==> config.mk <==
export PLATFORM = asap7
export DESIGN_NAME = saturn_bus_seq
export DESIGN_NICKNAME = d
export VERILOG_FILES = /design/src/rtl/saturn_bus_seq_pkg.sv /design/src/rtl/saturn_bus_ptr.sv /design/src/rtl/saturn_bus_seq.sv
export SDC_FILE = /design/constraint.sdc
export NUM_CORES = 1
export LEC_CHECK = 0
export BUFFER_PORTS_ARGS = -buffer_cell BUFx2_ASAP7_75t_R
export CAP_MARGIN = 25
export CORE_ASPECT_RATIO = 1.4
export CORE_MARGIN = 1.5
export CORE_UTILIZATION = 30
export CORNER = TC
export CTS_CLUSTER_DIAMETER = 50
export DETAILED_ROUTE_END_ITERATION = 8
export PLACE_DENSITY = 0.55
export SYNTH_ARGS = -nofsm -noshare
export SYNTH_HDL_FRONTEND = slang
export SYNTH_HIERARCHICAL = 1
export SYNTH_MINIMUM_KEEP_SIZE = 0
export SYNTH_SLANG_ARGS = --single-unit
==> constraint.sdc <==
# times in ps, capacitances in fF
create_clock -name i_clk -period 1080 [get_ports i_clk]
set_input_delay 54 -clock i_clk [delete_from_list [all_inputs] [get_ports i_clk]]
set_output_delay 54 -clock i_clk [all_outputs]
set_load 2 [all_outputs]
==> src/rtl/saturn_bus_seq_pkg.sv <==
// Shared encodings for the Saturn bus sequencer: bus command codes,
// request opcodes, FSM states and the read-return tag.
package saturn_bus_seq_pkg;

  typedef enum logic [3:0] {
    CMD_PC_READ     = 4'h0,
    CMD_PC_WRITE    = 4'h1,
    CMD_DP_READ     = 4'h2,
    CMD_DP_WRITE    = 4'h3,
    CMD_LOAD_PC     = 4'h4,
    CMD_LOAD_DP     = 4'h5,
    CMD_CONFIGURE   = 4'h6,
    CMD_UNCONFIGURE = 4'h7,
    CMD_RESET       = 4'h9
  } bus_cmd_e;

  typedef enum logic [2:0] {
    OP_JUMP   = 3'd0,
    OP_DREAD  = 3'd1,
    OP_DWRITE = 3'd2,
    OP_CONFIG = 3'd3,
    OP_RESET  = 3'd4
  } req_op_e;

  typedef enum logic [2:0] {
    ST_RESTORE,
    ST_FETCH,
    ST_CMD1,
    ST_ADDR,
    ST_CMD2,
    ST_DATA
  } state_e;

  // Tags a strobe cycle so the sampled bus nibble goes to the right consumer.
  typedef enum logic [1:0] {
    RD_NONE,
    RD_FETCH,
    RD_DATA
  } rd_kind_e;

  function automatic bus_cmd_e first_cmd(input logic [2:0] op);
    case (op)
      OP_JUMP:             first_cmd = CMD_LOAD_PC;
      OP_DREAD, OP_DWRITE: first_cmd = CMD_LOAD_DP;
      OP_CONFIG:           first_cmd = CMD_CONFIGURE;
      default:             first_cmd = CMD_RESET;
    endcase
  endfunction

endpackage

==> src/rtl/saturn_bus_ptr.sv <==
// Bus-side address pointer with parallel load and modulo-2**AW increment;
// one instance tracks pc, another dp.
module saturn_bus_ptr #(
  parameter int AW = 20
) (
  input  logic          i_clk,
  input  logic          i_reset,
  input  logic          i_load,
  input  logic [AW-1:0] i_load_val,
  input  logic          i_inc,
  output logic [AW-1:0] o_ptr
);

  logic [AW-1:0] ptr_q, ptr_d;

  always_comb begin
    ptr_d = ptr_q;
    if (i_load)     ptr_d = i_load_val;
    else if (i_inc) ptr_d = ptr_q + AW'(1);
  end

  always_ff @(posedge i_clk or posedge i_reset) begin
    if (i_reset) ptr_q <= '0;
    else         ptr_q <= ptr_d;
  end

  assign o_ptr = ptr_q;

endmodule

==> src/rtl/saturn_bus_seq.sv <==
// Saturn bus sequencer: streams PC_READ fetches and runs transfer requests
// as command/address/data nibble sequences on the 4-bit bus.
//   state   | meaning
//   RESTORE | send PC_READ, then resume fetching
//   FETCH   | stream instruction nibbles, accept requests
//   CMD1    | first command (LOAD_PC / LOAD_DP / CONFIGURE / RESET)
//   ADDR    | address nibbles, LSB first
//   CMD2    | DP_READ or DP_WRITE
//   DATA    | data nibble transfers
module saturn_bus_seq
  import saturn_bus_seq_pkg::*;
#(
  parameter  int ADDR_NIBBLES = 5,
  parameter  int MAX_BURST    = 16,
  parameter  int LW           = 5,
  localparam int AW           = 4 * ADDR_NIBBLES
) (
  input  logic          i_clk,
  input  logic          i_reset,
  input  logic          i_bus_slot,
  input  logic          i_req,
  output logic          o_req_ready,
  input  logic [2:0]    i_req_op,
  input  logic [AW-1:0] i_req_addr,
  input  logic [LW-1:0] i_req_len,
  output logic          o_req_err,
  output logic          o_busy,
  output logic          o_done,
  input  logic [3:0]    i_wr_nibble,
  output logic          o_wr_pop,
  output logic [3:0]    o_rd_nibble,
  output logic          o_rd_valid,
  input  logic          i_fetch_ready,
  output logic [3:0]    o_fetch_nibble,
  output logic          o_fetch_valid,
  output logic [AW-1:0] o_pc,
  output logic [AW-1:0] o_dp,
  input  logic [3:0]    i_bus_data,
  output logic [3:0]    o_bus_data,
  output logic          o_bus_strobe,
  output logic          o_bus_cmd_data
);

  localparam int ACW = (ADDR_NIBBLES > 1) ? $clog2(ADDR_NIBBLES) : 1;
  localparam logic [ACW-1:0] LAST_ADDR = ACW'(ADDR_NIBBLES - 1);
  localparam logic [LW-1:0]  MAX_LEN   = LW'(MAX_BURST);

  state_e         state_q, state_d;
  logic [2:0]     op_q;
  logic [AW-1:0]  addr_q;
  logic [LW-1:0]  len_q;
  logic [ACW-1:0] acnt_q, acnt_d;
  logic [LW-1:0]  dcnt_q, dcnt_d;
  logic           busy_q, busy_d, done_q, done_d, err_q, err_d;
  logic           strobe_q, strobe_d, cmd_data_q, cmd_data_d;
  logic [3:0]     bdata_q, bdata_d;
  rd_kind_e       kind_q, kind_d;
  logic           fetch_valid_q, rd_valid_q;
  logic [3:0]     fetch_nib_q, rd_nib_q;
  logic           pc_load, pc_inc, dp_load, dp_inc, wr_pop;
  logic           req_legal, accept, reject, last_addr, last_data, is_write;
  logic [3:0]     addr_nib;

  always_comb begin
    case (i_req_op)
      OP_JUMP, OP_CONFIG, OP_RESET: req_legal = 1'b1;
      OP_DREAD, OP_DWRITE:          req_legal = (i_req_len != '0) && (i_req_len <= MAX_LEN);
      default:                      req_legal = 1'b0;
    endcase
  end

  assign accept    = i_req && (state_q == ST_FETCH) && req_legal;
  assign reject    = i_req && (state_q == ST_FETCH) && !req_legal;
  assign last_addr = (acnt_q == LAST_ADDR);
  assign last_data = (dcnt_q == LW'(1));
  assign is_write  = (op_q == OP_DWRITE);
  assign addr_nib  = 4'(addr_q >> {acnt_q, 2'b00});

  always_ff @(posedge i_clk or posedge i_reset) begin
    if (i_reset) state_q <= ST_RESTORE;
    else         state_q <= state_d;
  end

  always_comb begin
    state_d = state_q;
    case (state_q)
      ST_RESTORE: if (i_bus_slot) state_d = ST_FETCH;
      ST_FETCH:   if (accept) state_d = ST_CMD1;
      ST_CMD1:    if (i_bus_slot) state_d = (op_q == OP_RESET) ? ST_RESTORE : ST_ADDR;
      ST_ADDR: begin
        if (i_bus_slot && last_addr) begin
          if (op_q == OP_JUMP)        state_d = ST_FETCH;
          else if (op_q == OP_CONFIG) state_d = ST_RESTORE;
          else                        state_d = ST_CMD2;
        end
      end
      ST_CMD2:    if (i_bus_slot) state_d = ST_DATA;
      ST_DATA:    if (i_bus_slot && last_data) state_d = ST_RESTORE;
      default:    state_d = ST_RESTORE;
    endcase
  end

  always_comb begin
    strobe_d   = 1'b0;
    bdata_d    = 4'h0;
    cmd_data_d = 1'b1;
    kind_d     = RD_NONE;
    pc_load    = 1'b0;
    pc_inc     = 1'b0;
    dp_load    = 1'b0;
    dp_inc     = 1'b0;
    wr_pop     = 1'b0;
    acnt_d     = acnt_q;
    dcnt_d     = dcnt_q;
    case (state_q)
      ST_RESTORE: begin
        if (i_bus_slot) begin
          strobe_d   = 1'b1;
          bdata_d    = CMD_PC_READ;
          cmd_data_d = 1'b0;
        end
      end
      ST_FETCH: begin
        if (accept) acnt_d = '0;
        else if (i_bus_slot && i_fetch_ready) begin
          strobe_d = 1'b1;
          kind_d   = RD_FETCH;
          pc_inc   = 1'b1;
        end
      end
      ST_CMD1: begin
        if (i_bus_slot) begin
          strobe_d   = 1'b1;
          bdata_d    = first_cmd(op_q);
          cmd_data_d = 1'b0;
          acnt_d     = '0;
        end
      end
      ST_ADDR: begin
        if (i_bus_slot) begin
          strobe_d = 1'b1;
          bdata_d  = addr_nib;
          acnt_d   = acnt_q + ACW'(1);
          if (last_addr) begin
            pc_load = (op_q == OP_JUMP);
            dp_load = (op_q == OP_DREAD) || (op_q == OP_DWRITE);
          end
        end
      end
      ST_CMD2: begin
        if (i_bus_slot) begin
          strobe_d   = 1'b1;
          bdata_d    = is_write ? CMD_DP_WRITE : CMD_DP_READ;
          cmd_data_d = 1'b0;
          dcnt_d     = len_q;
        end
      end
      ST_DATA: begin
        if (i_bus_slot) begin
          strobe_d = 1'b1;
          dp_inc   = 1'b1;
          dcnt_d   = dcnt_q - LW'(1);
          if (is_write) begin
            wr_pop  = 1'b1;
            bdata_d = i_wr_nibble;
          end else begin
            kind_d  = RD_DATA;
          end
        end
      end
      default: ;
    endcase
  end

  // Entering FETCH closes out a request; the post-reset RESTORE has busy low, so no done.
  always_comb begin
    busy_d = busy_q;
    done_d = 1'b0;
    err_d  = reject;
    if (accept) busy_d = 1'b1;
    else if ((state_d == ST_FETCH) && (state_q != ST_FETCH)) begin
      busy_d = 1'b0;
      done_d = busy_q;
    end
  end

  always_ff @(posedge i_clk or posedge i_reset) begin
    if (i_reset) begin
      op_q          <= '0;
      addr_q        <= '0;
      len_q         <= '0;
      acnt_q        <= '0;
      dcnt_q        <= '0;
      busy_q        <= 1'b0;
      done_q        <= 1'b0;
      err_q         <= 1'b0;
      strobe_q      <= 1'b0;
      cmd_data_q    <= 1'b1;
      bdata_q       <= 4'h0;
      kind_q        <= RD_NONE;
      fetch_valid_q <= 1'b0;
      fetch_nib_q   <= 4'h0;
      rd_valid_q    <= 1'b0;
      rd_nib_q      <= 4'h0;
    end else begin
      if (accept) begin
        op_q   <= i_req_op;
        addr_q <= i_req_addr;
        len_q  <= i_req_len;
      end
      acnt_q        <= acnt_d;
      dcnt_q        <= dcnt_d;
      busy_q        <= busy_d;
      done_q        <= done_d;
      err_q         <= err_d;
      strobe_q      <= strobe_d;
      cmd_data_q    <= cmd_data_d;
      bdata_q       <= bdata_d;
      kind_q        <= kind_d;
      fetch_valid_q <= strobe_q && (kind_q == RD_FETCH);
      rd_valid_q    <= strobe_q && (kind_q == RD_DATA);
      if (strobe_q && (kind_q == RD_FETCH)) fetch_nib_q <= i_bus_data;
      if (strobe_q && (kind_q == RD_DATA))  rd_nib_q    <= i_bus_data;
    end
  end

  saturn_bus_ptr #(.AW(AW)) u_pc (
    .i_clk      (i_clk),
    .i_reset    (i_reset),
    .i_load     (pc_load),
    .i_load_val (addr_q),
    .i_inc      (pc_inc),
    .o_ptr      (o_pc)
  );

  saturn_bus_ptr #(.AW(AW)) u_dp (
    .i_clk      (i_clk),
    .i_reset    (i_reset),
    .i_load     (dp_load),
    .i_load_val (addr_q),
    .i_inc      (dp_inc),
    .o_ptr      (o_dp)
  );

  assign o_req_ready    = (state_q == ST_FETCH);
  assign o_req_err      = err_q;
  assign o_busy         = busy_q;
  assign o_done         = done_q;
  assign o_wr_pop       = wr_pop;
  assign o_rd_nibble    = rd_nib_q;
  assign o_rd_valid     = rd_valid_q;
  assign o_fetch_nibble = fetch_nib_q;
  assign o_fetch_valid  = fetch_valid_q;
  assign o_bus_data     = bdata_q;
  assign o_bus_strobe   = strobe_q;
  assign o_bus_cmd_data = cmd_data_q;

endmodule

# Word level (Yosys, flattened, before mapping)
# Index checks and enable logic that the tools add are counted.
totals:
  ff_bits: 100
  in_bits: 41
  out_inout_bits: 61
  wordCells: 133
classes:
  add_sub_neg: 4
  magnitude_cmp: 1
  n_eq_ne: 24
  shifts: 1
  muxes: 56
  n_reduce_logical: 28
op_table:
  columns: ["op", "count"]
  rows:
  - ["$mux W20", 4]
  - ["$add A20 B1 Y20 const B", 2]
  - ["$mux W3", 11]
  - ["$mux W1", 23]
  - ["$shr A20 B5 Y4", 1]
  - ["$eq A3 B2 Y1 const B", 6]
  - ["$pmux W3 S6", 1]
  - ["$mux W4", 4]
  - ["$pmux W4 S4", 1]
  - ["$eq A3 B3 Y1 const B", 5]
  - ["$eq A3 B1 Y1 const B", 4]
  - ["$pmux W4 S3", 1]
  - ["$logic_and A1 B1 Y1", 10]
  - ["$mux W5", 2]
  - ["$pmux W5 S2", 1]
  - ["$logic_not A3 Y1", 3]
  - ["$pmux W3 S3", 1]
  - ["$mux W2", 4]
  - ["$ne A2 B2 Y1 const B", 4]
  - ["$reduce_bool A2 Y1", 4]
  - ["$reduce_or A3 Y1", 2]
  - ["$eq A5 B1 Y1 const B", 1]
  - ["$le A5 B5 Y1 const B", 1]
  - ["$reduce_bool A5 Y1", 1]
  - ["15 further kinds", 17]

# Logic depth before layout (Yosys ltp)
# Gate-level depths: netlist of the first run.
logic_depth:
  ltp_word: 10
  ltp_mapped: 10
  ltp_nobuf: 9

# Modules after synthesis
# The synthesis of the first run kept the hierarchy.
by_module_without_submodules:
  columns: ["mod", "n_inst", "cells_each", "area_each_um2", "seq_area_each_um2"]
  rows:
  - ["saturn_bus_seq", 1, 334, 46.262, 22.745]
  - ["saturn_bus_ptr", 2, 143, 19.887, 7.582]

# Least setup slack after synthesis of the first run
# Ideal clock, no wire load.
synth_path:
  path_type: "reg-to-reg"
  from: "register state_q[0]"
  to: "register u_pc.ptr_q[6], in the netlist u_pc/o_ptr[6]"
  setup_time_ps: 19.1
  arrival_time_ps: 372.3
  t_required_ps: 1060.9
  slack_ps: 688.7
  stages_incl_launch_ff: 11
  n_path_buf: 2
  synth_period_minus_slack_ps: 391.3
  path_cell_list: "DFFASRHQNx1 > INVx2 > AND3x1 > BUFx3 > OA21x2 > AND3x1 > INVx1 > BUFx2 > OR3x1 > XNOR2x2 > AO21x1"
synth_via:
  elab_chain_len: 6
  elab_cells_between_ends: 9
  classes_between: "eq/ne: 2; mux: 4; reduce/logical: 3"
synth_lines:
  columns: ["item", "line", "source"]
  rows:
  - ["start: declaration", "saturn_bus_seq.sv:48", "state_e state_q, state_d;"]
  - ["start signal: assignment", "saturn_bus_seq.sv:81", "else state_q <= state_d;"]
  - ["$eq A3 B1 Y1 *", null, null]
  - ["named net o_req_ready", "saturn_bus_seq.sv:22", "output logic o_req_ready,"]
  - ["$logic_and A1 B1 Y1 (2 in a row)", "saturn_bus_seq.sv:72", "assign accept = i_req && (state_q == ST_FETCH) && req_legal;"]
  - ["$mux W1", "saturn_bus_seq.sv:124", "if (accept) acnt_d = '0;"]
  - ["$mux W1 *", "saturn_bus_seq.sv:115", "case (state_q)"]
  - ["$reduce_bool A2 Y1 (no source line) *", null, null]
  - ["end signal: assignment", "saturn_bus_ptr.sv:24", "else ptr_q <= ptr_d;"]
  - ["end: declaration", "saturn_bus_ptr.sv:14", "logic [AW-1:0] ptr_q, ptr_d;"]
# Mark *: on every way through the listed nets, which the timed path passes. The rest lies on a longest branch.
# A chain may end at the register's enable or synchronous reset.

# Worst setup path in the final report of the first run
layout_path:
  from: "register state_q[0]"
  to: "register u_dp.ptr_q[4], in the netlist u_dp/o_ptr[4]"
layout_via:
  elab_chain_len: 3
  elab_cells_between_ends: 6
  classes_between: "eq/ne: 2; mux: 3; reduce/logical: 1"
layout_lines:
  columns: ["item", "line", "source"]
  rows:
  - ["$eq A3 B2 Y1 *", "saturn_bus_seq.sv:115", null]
  - ["$mux W1 *", "saturn_bus_seq.sv:115", null]
  - ["named net dp_load", "saturn_bus_seq.sv:60", "logic pc_load, pc_inc, dp_load, dp_inc, wr_pop;"]
  - ["$mux W20 / $reduce_bool A2 Y1 (equally long branches)", null, null]
  - ["end signal: assignment", "saturn_bus_ptr.sv:24", null]
  - ["end: declaration", "saturn_bus_ptr.sv:14", null]
# Marked as above.

==> results of run 1 <==
==> synth_stat cells, types with 4 or more instances <==
cell type,n
XNOR2x2,12
AND4x1,4
OR4x1,20
OA21x2,51
AO21x1,39
AND2x2,40
OAI21x1,13
OR3x1,36
AO31x2,16
OA211x2,13
AO22x1,5
OR2x2,17
OR5x1,9
AO32x1,8
BUFx3,6
INVx1,109
BUFx2,19
BUFx6f,5
AND3x1,17
NOR2x1,6
XNOR2x1,9
DFFASRHQNx1,100
NAND2x1,41
OR4x2,4
AOI21x1,4
==> where the power goes <==
group / internal [uW] / switching (uW) / leakage, uW
clock: 27.3 / 37.3 / 0.00218
sequential: 132 / 32.8 / 0.0171
combinational: 78.8 / 76.8 / 0.0590
total: 238 / 147 / 0.0782
==> state kept, by name, indices dropped and copies added (netlist names), 2 cells and up <==
| name | count |
|---|---|
| addr_q | 20 |
| u_dp/o_ptr | 20 |
| u_pc/o_ptr | 20 |
| dcnt_q | 5 |
| len_q | 5 |
| o_bus_data | 4 |
| o_fetch_nibble | 4 |
| o_rd_nibble | 4 |
| acnt_q | 3 |
| op_q | 3 |
| state_q | 3 |
| kind_q | 2 |
==> worst min-delay path by stage <==
stage	from	to	cells after the start
after floorplan	i_req	o_req_err	1
after global placement	o_busy	o_busy	1
after detailed placement	o_busy	o_busy	1
after CTS	i_req_addr[7]	addr_q[7]	2
after global routing	i_req_addr[10]	addr_q[10]	2
final	i_req_addr[2]	addr_q[2]	2
==> routing by layer <==
metal	routed length, um	vias up	share of wire	track usage
M5	73	2	0.034	0.0231
M7	0	-	0	0
M2	800	3530	0.38	0.133
M1	-	2354	-	-
M3	1100	279	0.52	0.134
M4	138	74	0.065	0.0209
M6	0	0	0	0
==> logic make-up after synthesis <==
logic type,count (synthesis),share of synthesized area
AND/OR/NAND/NOR,198,0.214
AO/OA/AOI/OAI,155,0.213
buffers and inverters,142,0.0883
flip-flops,100,0.441
XOR/XNOR,22,0.0425
other,3,0.00153
==> per-stage QoR <==
step | power (uW) | worst slack (ps) | hold slack [ps] | instance area, um2 | instances
floorplan | 290 | 689 | 55.6 | 90.3 | 717
global placement | 324 | 545 | 58.3 | 99.5 | 936
detailed placement | 324 | 541 | 58.8 | 99.5 | 936
CTS | 388 | 535 | 0.207 | 101 | 954
global route | 401 | 514 | -0.185 | 102 | 969
finish | 385 | 533 | 4.78 | 102 | 969
==> layout make-up <==
class | instances | area share
clock buffers | 14 | 0.0155
clock inverters | 2 | 0.00199
inverters | 112 | 0.0485
multi-input cells | 375 | 0.394
flip-flops and latches | 100 | 0.370
well taps | 146 | 0.0415
tie cells | 100 | 0.0427
repair buffers | 120 | 0.0856
==> results.txt, run 1 <==
Slowest cell on crit path -> INVx1
Top post-synthesis cells by area -> DFFASRHQNx1, OA21x2, INVx1
Max Cap Viol -> 0
Post-CTS Repair Setup Buffers -> 0
Post-cts repair resize count -> 0
Initial Util -> 0.306
Die ar. -> 399 um2
CP arrival -> 612 ps
# fillers -> 1,470
Area added between synthesis and finish -> 19.1%
FF-to-FF setup slack -> 533 ps
Critical path endpoint -> u_dp/o_ptr[4]
Slew HR -> 0.368
Initial DRC Count -> 157
Worst vdd ir -> 933 uV
Synth cell types -> 35
Die X -> 17.3 um
DRC -> 0
Critical path required time -> 1145 ps
FF+latch area -> 37.9 um2
First-pass GRT wire length -> 3180 um
Vias in the first global route -> 5,642
Fin crit share -> 0.507
Worst Hold Class -> input port to flop
Critical Path Source -> state_q[0]
Remaining Overflow, GRT -> 0
Layout Nets -> 859
Final-report max-slew violation count -> 0
Reg clk slew, reported paths -> 28 ps
Delay-heaviest family, CP -> simple AND/OR/NAND/NOR gates
Final WL -> 2120 um
Hold Violations, Final -> 0
Most common cell after layout, fill and taps aside -> BUFx2
Worst-path fanout max -> 22
Post-synth top area share -> 0.441
TritonCTS buffer count -> 9
Yosys top cell by area -> DFFASRHQNx1
Ant diodes -> 0
Crit-path cells -> INVx2 -> AND4x2 -> AND2x2 -> AND3x1 -> INVx1 -> OA211x2 -> AO21x1
Crit. End Element -> flop
Worst Max-Slew Pin Slew -> 202 ps
Hold-fix buffers, CTS -> 2
Leakage power -> 0.0782 uW
Final setup violation count -> 0
Detailed Place HPWL -> 1590 um
Total power per unit cell area -> 3750 nW/um2
Fin Setup TNS -> 0 ps
Port Buffer Count -> 101
Post-synthesis instance total -> 620
Drt via density -> 6.44
Status -> complete, no violations
Reg-to-reg startpoint -> state_q[0]
CTS max path bufs -> 2
CTS sink count -> 100
CTS tree -> built
# IOs -> 102
Seq/Total Area, Yosys -> 0.441
Cell count along the critical path -> 7
Async SR Flop Fraction -> 1.00
Clock Latency Late Sink -> 69 ps
Fmax -> 1.83 GHz
Total global-route track usage -> 0.0639
RR Endpoint -> u_dp/o_ptr[4]
Die height -> 23.0 um
Synth Register Bits -> 100
Share of cells above drive strength 1 -> 0.362
Avg Inst Size Synth -> 0.139 um2
CTS H-tree lvls -> 3
RSZ-0062 raised after global routing -> false
Total iterations of the first detailed-routing run -> 3
FF-to-FF path depth -> 7
YS warnings -> 34
CP max stage delay -> 109 ps
Final worst path period need -> 547 ps
Kind of critical path -> flop to flop
Gpl congestion -> 0.537
Synth Flop Type -> DFFASRHQNx1
Final Core Density -> 0.365
Worst Skew -> 5.44 ps
WP buf/inv -> 2
Drt wl/cell -> 2.18 um
Commonest non-fill, non-tap cells in the layout -> BUFx2, INVx1, DFFASRHQNx1, TIEHIx1, OA21x2
Antenna viol nets, final -> 0
# rows -> 73
Largest net degree at the start of global routing -> 61
Area of the multi-input gates -> 40.4 um2
Clock root cell -> BUFx4
Via count -> 6,239
Startpoint types -> flop
Core box area -> 281 um2
Mapped cell area -> 86.0 um2
(Power assumes the default switching activity.)
==> run 2, diff against run 1 <==
--- a/config.mk
+++ b/config.mk
@@ -13,7 +13,7 @@
 export CORNER = TC
 export CTS_CLUSTER_DIAMETER = 50
 export DETAILED_ROUTE_END_ITERATION = 8
-export PLACE_DENSITY = 0.55
+export PLACE_DENSITY = 0.57
 export SYNTH_ARGS = -nofsm -noshare
 export SYNTH_HDL_FRONTEND = slang
 export SYNTH_HIERARCHICAL = 1
==> constraint.sdc (replaced) <==
# times in ps, capacitances in fF
create_clock -name i_clk -period 472 [get_ports i_clk]
set_input_delay 23.6 -clock i_clk [delete_from_list [all_inputs] [get_ports i_clk]]
set_output_delay 23.6 -clock i_clk [all_outputs]
set_load 2 [all_outputs]
==> run 2 against run 1 <==
Effect of this change: sequential share of layout area is 1.7 points lower; via count rose by 4.2%; core utilization rose by 1.7 points; fmax is 45% higher; clock-buffer cell count fell by 2; die area unchanged; combinational power grew 140%; critical endpoint is now u_pc/o_ptr[8]; largest power group is now combinational cells.
==> results.txt, run 2 (synthesis gave the netlist of run 1 again) <==
Status -> complete, no violations
M2 Wirelength -> 848 um
Final WL -> 2180 um
Post-cts repair resize count -> 0
Total power per unit cell area -> 8340 nW/um2
Kind of critical path -> flop to flop
Worst Max-Slew Pin Slew -> 182 ps
Total iterations of the first detailed-routing run -> 4
GR Layer Usage M2 -> 0.139
Net Sw Frac -> 0.384
TritonCTS buffer count -> 9
Die height -> 23.0 um
Initial DRC Count -> 136
Overall power -> 896 uW
Remaining Overflow, GRT -> 0
Hold_sp -> i_bus_data[1]
Fmax -> 2.65 GHz
Initial Util -> 0.306
# IOs -> 102
Sw Pwr -> 344 uW
Antenna viol nets, final -> 0
RR Endpoint -> u_pc/o_ptr[8]
Die X -> 17.3 um
Crit. End Element -> flop
Routed length on M4 -> 122 um
FF-to-FF path depth -> 7
Hold path cells -> 4
Slew HR -> 0.432
Clock Power Share -> 0.169
Die ar. -> 399 um2
Port Buffer Count -> 101
Most Frequent Cell on Critical Path -> AND3x1
Drt wl/cell -> 2.11 um
Fin crit share -> 0.800
RSZ-0062 raised after global routing -> false
M4 Track Usage GR -> 0.0180
Leakage power -> 0.0837 uW
Worst Skew -> 5.39 ps
CTS sink count -> 100
Combinational share of power -> 0.419
Hold Violations, Final -> 0
Worst Hold Class -> input port to flop
Layout Nets -> 923
Crit-path cells -> AND3x1 -> OA21x2 -> AND3x1 -> INVx1 -> OR3x1 -> XNOR2x2 -> AO21x1
Commonest non-fill, non-tap cells in the layout -> BUFx2, INVx1, DFFASRHQNx1, TIEHIx1, OA21x2
Share of cells above drive strength 1 -> 0.408
Clock root cell -> BUFx4
CP max stage delay -> 91 ps
Via count -> 6,503
WL M3 -> 1150 um
Total global-route track usage -> 0.0657
Final-report max-slew violation count -> 0
Pint -> 552 uW
Ant diodes -> 0
Gpl congestion -> 0.553
# rows -> 73
First-pass GRT wire length -> 3310 um
Worst vdd ir -> 2090 uV
FF-to-FF setup slack -> 94 ps
Slowest cell on crit path -> DFFASRHQNx1
CP arrival -> 430 ps
Final setup violation count -> 0
Fin Setup TNS -> 0 ps
Min-Delay Endpoint -> o_rd_nibble[1]
Most Crowded Layer GR -> M3
Flop pwr share -> 0.413
Area added between synthesis and finish -> 24.8%
Max Cap Viol -> 0
Detailed Place HPWL -> 1640 um
Core box area -> 281 um2
Reg clk slew, reported paths -> 32 ps
GRT M3 Usage -> 0.144
CTS max path bufs -> 2
WP buf/inv -> 1
Worst-path fanout max -> 14
Drt via density -> 6.30
Most common cell after layout, fill and taps aside -> BUFx2
Critical Path Source -> state_q[1]
CTS tree -> built
Startpoint types -> flop
Final worst path period need -> 378 ps
CTS H-tree lvls -> 3
Delay-heaviest family, CP -> simple AND/OR/NAND/NOR gates
Clock Latency Late Sink -> 69 ps
Critical path required time -> 525 ps
Reg-to-reg startpoint -> state_q[1]
Largest net degree at the start of global routing -> 59
DRC -> 0
Post-CTS Repair Setup Buffers -> 0
Vias in the first global route -> 6,100
run 2: cell types whose count changed in the layout (fill, tap and decap cells not counted), sizes merged:
cell,before,now
BUF,134,196
INV,114,116
run 2: metrics by stage:
stage	hold slack [ps]	setup slack [ps]	utilization	std cells	cell area, um2
after floorplan	25.2	80.7	-	717	90.3
after global placement	45.5	102	0.356	943	100
after detailed placement	45.1	101	0.356	943	100
after CTS	0.186	95.3	0.381	1028	107
after global routing	0.390	79.4	0.382	1033	107
final	5.24	94.3	0.382	1033	107
run 2: worst max-delay path by stage:
stage,slack [ps],endpoint,cells after the start
finish,94,u_pc/o_ptr[8],7
global route,79,u_pc/o_ptr[16],8
CTS,95,u_pc/o_ptr[16],8
detailed placement,101,u_pc/o_ptr[16],8
global placement,102,u_pc/o_ptr[16],8
floorplan,81,u_pc/o_ptr[6],10
run 2: what timing repair did:
| action | in CTS | in global routing |
|---|---|---|
| hold endpoints to repair | 93 | 6 |
| hold buffers | 69 | 5 |
| setup endpoints to repair | 0 | 0 |
run 2: cell type report:
type,count,area (um2)
Clock buffer,12,1.47
Clock inverter,4,0.365
Fill cell,1478,174
Inverter,112,4.97
Multi-Input combinational cell,375,40.4
Sequential cell,100,37.9
Tap cell,146,4.26
Tie cell,100,4.37
Timing Repair Buffer,184,13.6
run 2: per-layer routing:
layer  share of wire  up-vias
M1                 -     2484
M2              0.39     3717
M3              0.53      240
M4             0.056       62
M5             0.027        0
M6                 0        0
M7                 0        -
run 2: power by group through the flow:
stage                     clock [uW]  sequential [uW]  combinational (uW)
final                            151              369                 375
after global routing             163              376                 395
after CTS                        155              371                 378
after detailed placement           0              378                 366
after global placement             0              378                 367
after floorplan                    0              358                 305
run 2: worst reg2reg max path: cells and delay by family (launching register included):
| kind | cells | stage delay, ps |
|---|---|---|
| buf+inv | 1 | 45 |
| flops | 1 | 91 |
| compound gates | 2 | 55 |
| xor+xnor | 1 | 34 |
| simple gates | 3 | 138 |
==> run 3, diff against run 2 <==
--- a/config.mk
+++ b/config.mk
@@ -13,7 +13,7 @@
 export CORNER = TC
 export CTS_CLUSTER_DIAMETER = 50
 export DETAILED_ROUTE_END_ITERATION = 8
-export PLACE_DENSITY = 0.57
+export PLACE_DENSITY = 0.55
 export SYNTH_ARGS = -nofsm -noshare
 export SYNTH_HDL_FRONTEND = slang
 export SYNTH_HIERARCHICAL = 1
==> constraint.sdc (replaced) <==
# times in ps, capacitances in fF
create_clock -name i_clk -period 390 [get_ports i_clk]
set_input_delay 19.5 -clock i_clk [delete_from_list [all_inputs] [get_ports i_clk]]
set_output_delay 19.5 -clock i_clk [all_outputs]
set_load 2 [all_outputs]
==> run 3 against run 2 <==
Effect of this change: register-to-register slack worse by 67 ps; critical path depth stayed put; critical endpoint is now u_dp/o_ptr[8]; via count is 0.11% lower; largest cell class unchanged; cell count is 1.3% higher.
==> results.txt, run 3 (synthesis gave the netlist of run 1 again) <==
Post-CTS Repair Setup Buffers -> 0
Total iterations of the first detailed-routing run -> 4
Area added between synthesis and finish -> 26.1%
Kind of critical path -> flop to flop
Layout Nets -> 936
Max Cap Viol -> 0
Reg clk slew, reported paths -> 31 ps
Fmax -> 2.76 GHz
Port Buffer Count -> 101
Gpl congestion -> 0.548
Cell count along the critical path -> 7
Worst Hold Class -> input port to asynchronous set/reset pin
Worst Max-Slew Pin Slew -> 174 ps
Share of cells above drive strength 1 -> 0.418
Area of the multi-input gates -> 40.4 um2
Final-report max-slew violation count -> 0
Post-Place Worst Slack -> 29.7 ps
Antenna viol nets, final -> 0
Status -> complete, no violations
Worst-path fanout max -> 14
Delay-heaviest family, CP -> simple AND/OR/NAND/NOR gates
Clock Latency Late Sink -> 68 ps
Fin crit share -> 0.929
# rows -> 73
Initial DRC Count -> 125
FF-to-FF path depth -> 7
Final worst path period need -> 362 ps
RSZ-0062 raised after global routing -> false
FF-to-FF setup slack -> 28 ps
TritonCTS buffer count -> 9
Final WL -> 2190 um
CTS H-tree lvls -> 3
Drt wl/cell -> 2.09 um
Fin Setup TNS -> 0 ps
CP max stage delay -> 85 ps
Final setup violation count -> 0
Slew HR -> 0.456
RR Endpoint -> u_dp/o_ptr[8]
PnR worst setup slack -> 27.7 ps
Commonest non-fill, non-tap cells in the layout -> BUFx2, INVx1, DFFASRHQNx1, TIEHIx1, OA21x2
Drt via density -> 6.21
Most common cell after layout, fill and taps aside -> BUFx2
Non-Filler Cell Area, Final -> 108 um2
Worst Skew -> 5.45 ps
First-pass GRT wire length -> 3310 um
CTS tree -> built
DRC -> 0
Ant diodes -> 0
Hold Violations, Final -> 0
Total power per unit cell area -> 10,100 nW/um2
Die X -> 17.3 um
Vias in the first global route -> 5,959
Worst vdd ir -> 2420 uV
Core box area -> 281 um2
Reg-to-reg startpoint -> state_q[2]
CTS sink count -> 100
Most Frequent Cell on Critical Path -> INVx1
Slowest cell on crit path -> DFFASRHQNx1
Die height -> 23.0 um
FF+latch area -> 37.9 um2
Detailed Place HPWL -> 1650 um
Startpoint types -> flop
CTS max path bufs -> 2
DP Area -> 101 um2
Largest net degree at the start of global routing -> 42
Clock root cell -> BUFx4
Leakage power -> 0.0854 uW
Hold-fix buffers, CTS -> 73
CP arrival -> 413 ps
Remaining Overflow, GRT -> 0
# IOs -> 102
Initial Util -> 0.306
Crit. End Element -> flop
Crit-path cells -> INVx1 -> AND3x1 -> AND2x2 -> INVx1 -> OR3x1 -> XNOR2x2 -> AO21x1
Die ar. -> 399 um2
# fillers -> 1,511
WP buf/inv -> 2
Total global-route track usage -> 0.0660
Post-cts repair resize count -> 0
Via count -> 6,496
Critical path required time -> 441 ps
-- run 3: how the worst max path moves through the flow --
stage / start / to / slack [ps]
2_1_floorplan: state_q[0] / u_pc/o_ptr[6] / 8
3_3_place_gp: i_req_len[3] / u_pc/o_ptr[16] / 32
5_1_grt: state_q[2] / u_dp/o_ptr[8] / 13
6_report: state_q[2] / u_dp/o_ptr[8] / 28
4_1_cts: state_q[2] / u_dp/o_ptr[8] / 27
3_5_place_dp: i_req_len[3] / u_pc/o_ptr[16] / 30
-- run 3: final cells by class --
class | count | area share
Tie cell | 100 | 0.0403
Tap cell | 146 | 0.0392
Clock inverter | 2 | 0.00161
Timing Repair Buffer | 197 | 0.136
Sequential cell | 100 | 0.349
Clock buffer | 14 | 0.0152
Inverter | 112 | 0.0458
Multi-Input combinational cell | 375 | 0.373
-- run 3: power by group --
group	switching, uW	total (uW)	leakage (uW)	internal [uW]
registers	79.4	444	0.0171	364
logic	230	466	0.0661	236
clock network	103	182	0.00227	79.2
-- run 3: through the flow --
stage	util	hold WS [ps]	cells	total power [uW]
4_1_cts	0.384	0.524	1037	1100
2_1_floorplan	-	21.1	717	803
5_1_grt	0.386	-0.387	1046	1140
3_5_place_dp	0.358	44.1	948	909
3_3_place_gp	0.358	43.3	948	909
6_report	0.386	1.29	1046	1090
-- run 3: worst register-to-register path, stage delays in order (launching register included) --
cell	delay, ps
DFFASRHQNx1	85
INVx1	24
AND3x1	42
AND2x2	38
INVx1	48
OR3x1	58
XNOR2x2	34
AO21x1	18
-- run 3: per-layer routing --
layer | global-route usage | vias to the layer above | share of wire | wire length, um
M7 | 0 | - | 0 | 0
M6 | 0 | 0 | 0 | 0
M5 | 0.0192 | 0 | 0.032 | 71
M4 | 0.0175 | 69 | 0.064 | 140
M3 | 0.141 | 292 | 0.53 | 1150
M2 | 0.143 | 3623 | 0.38 | 826
M1 | - | 2512 | - | -
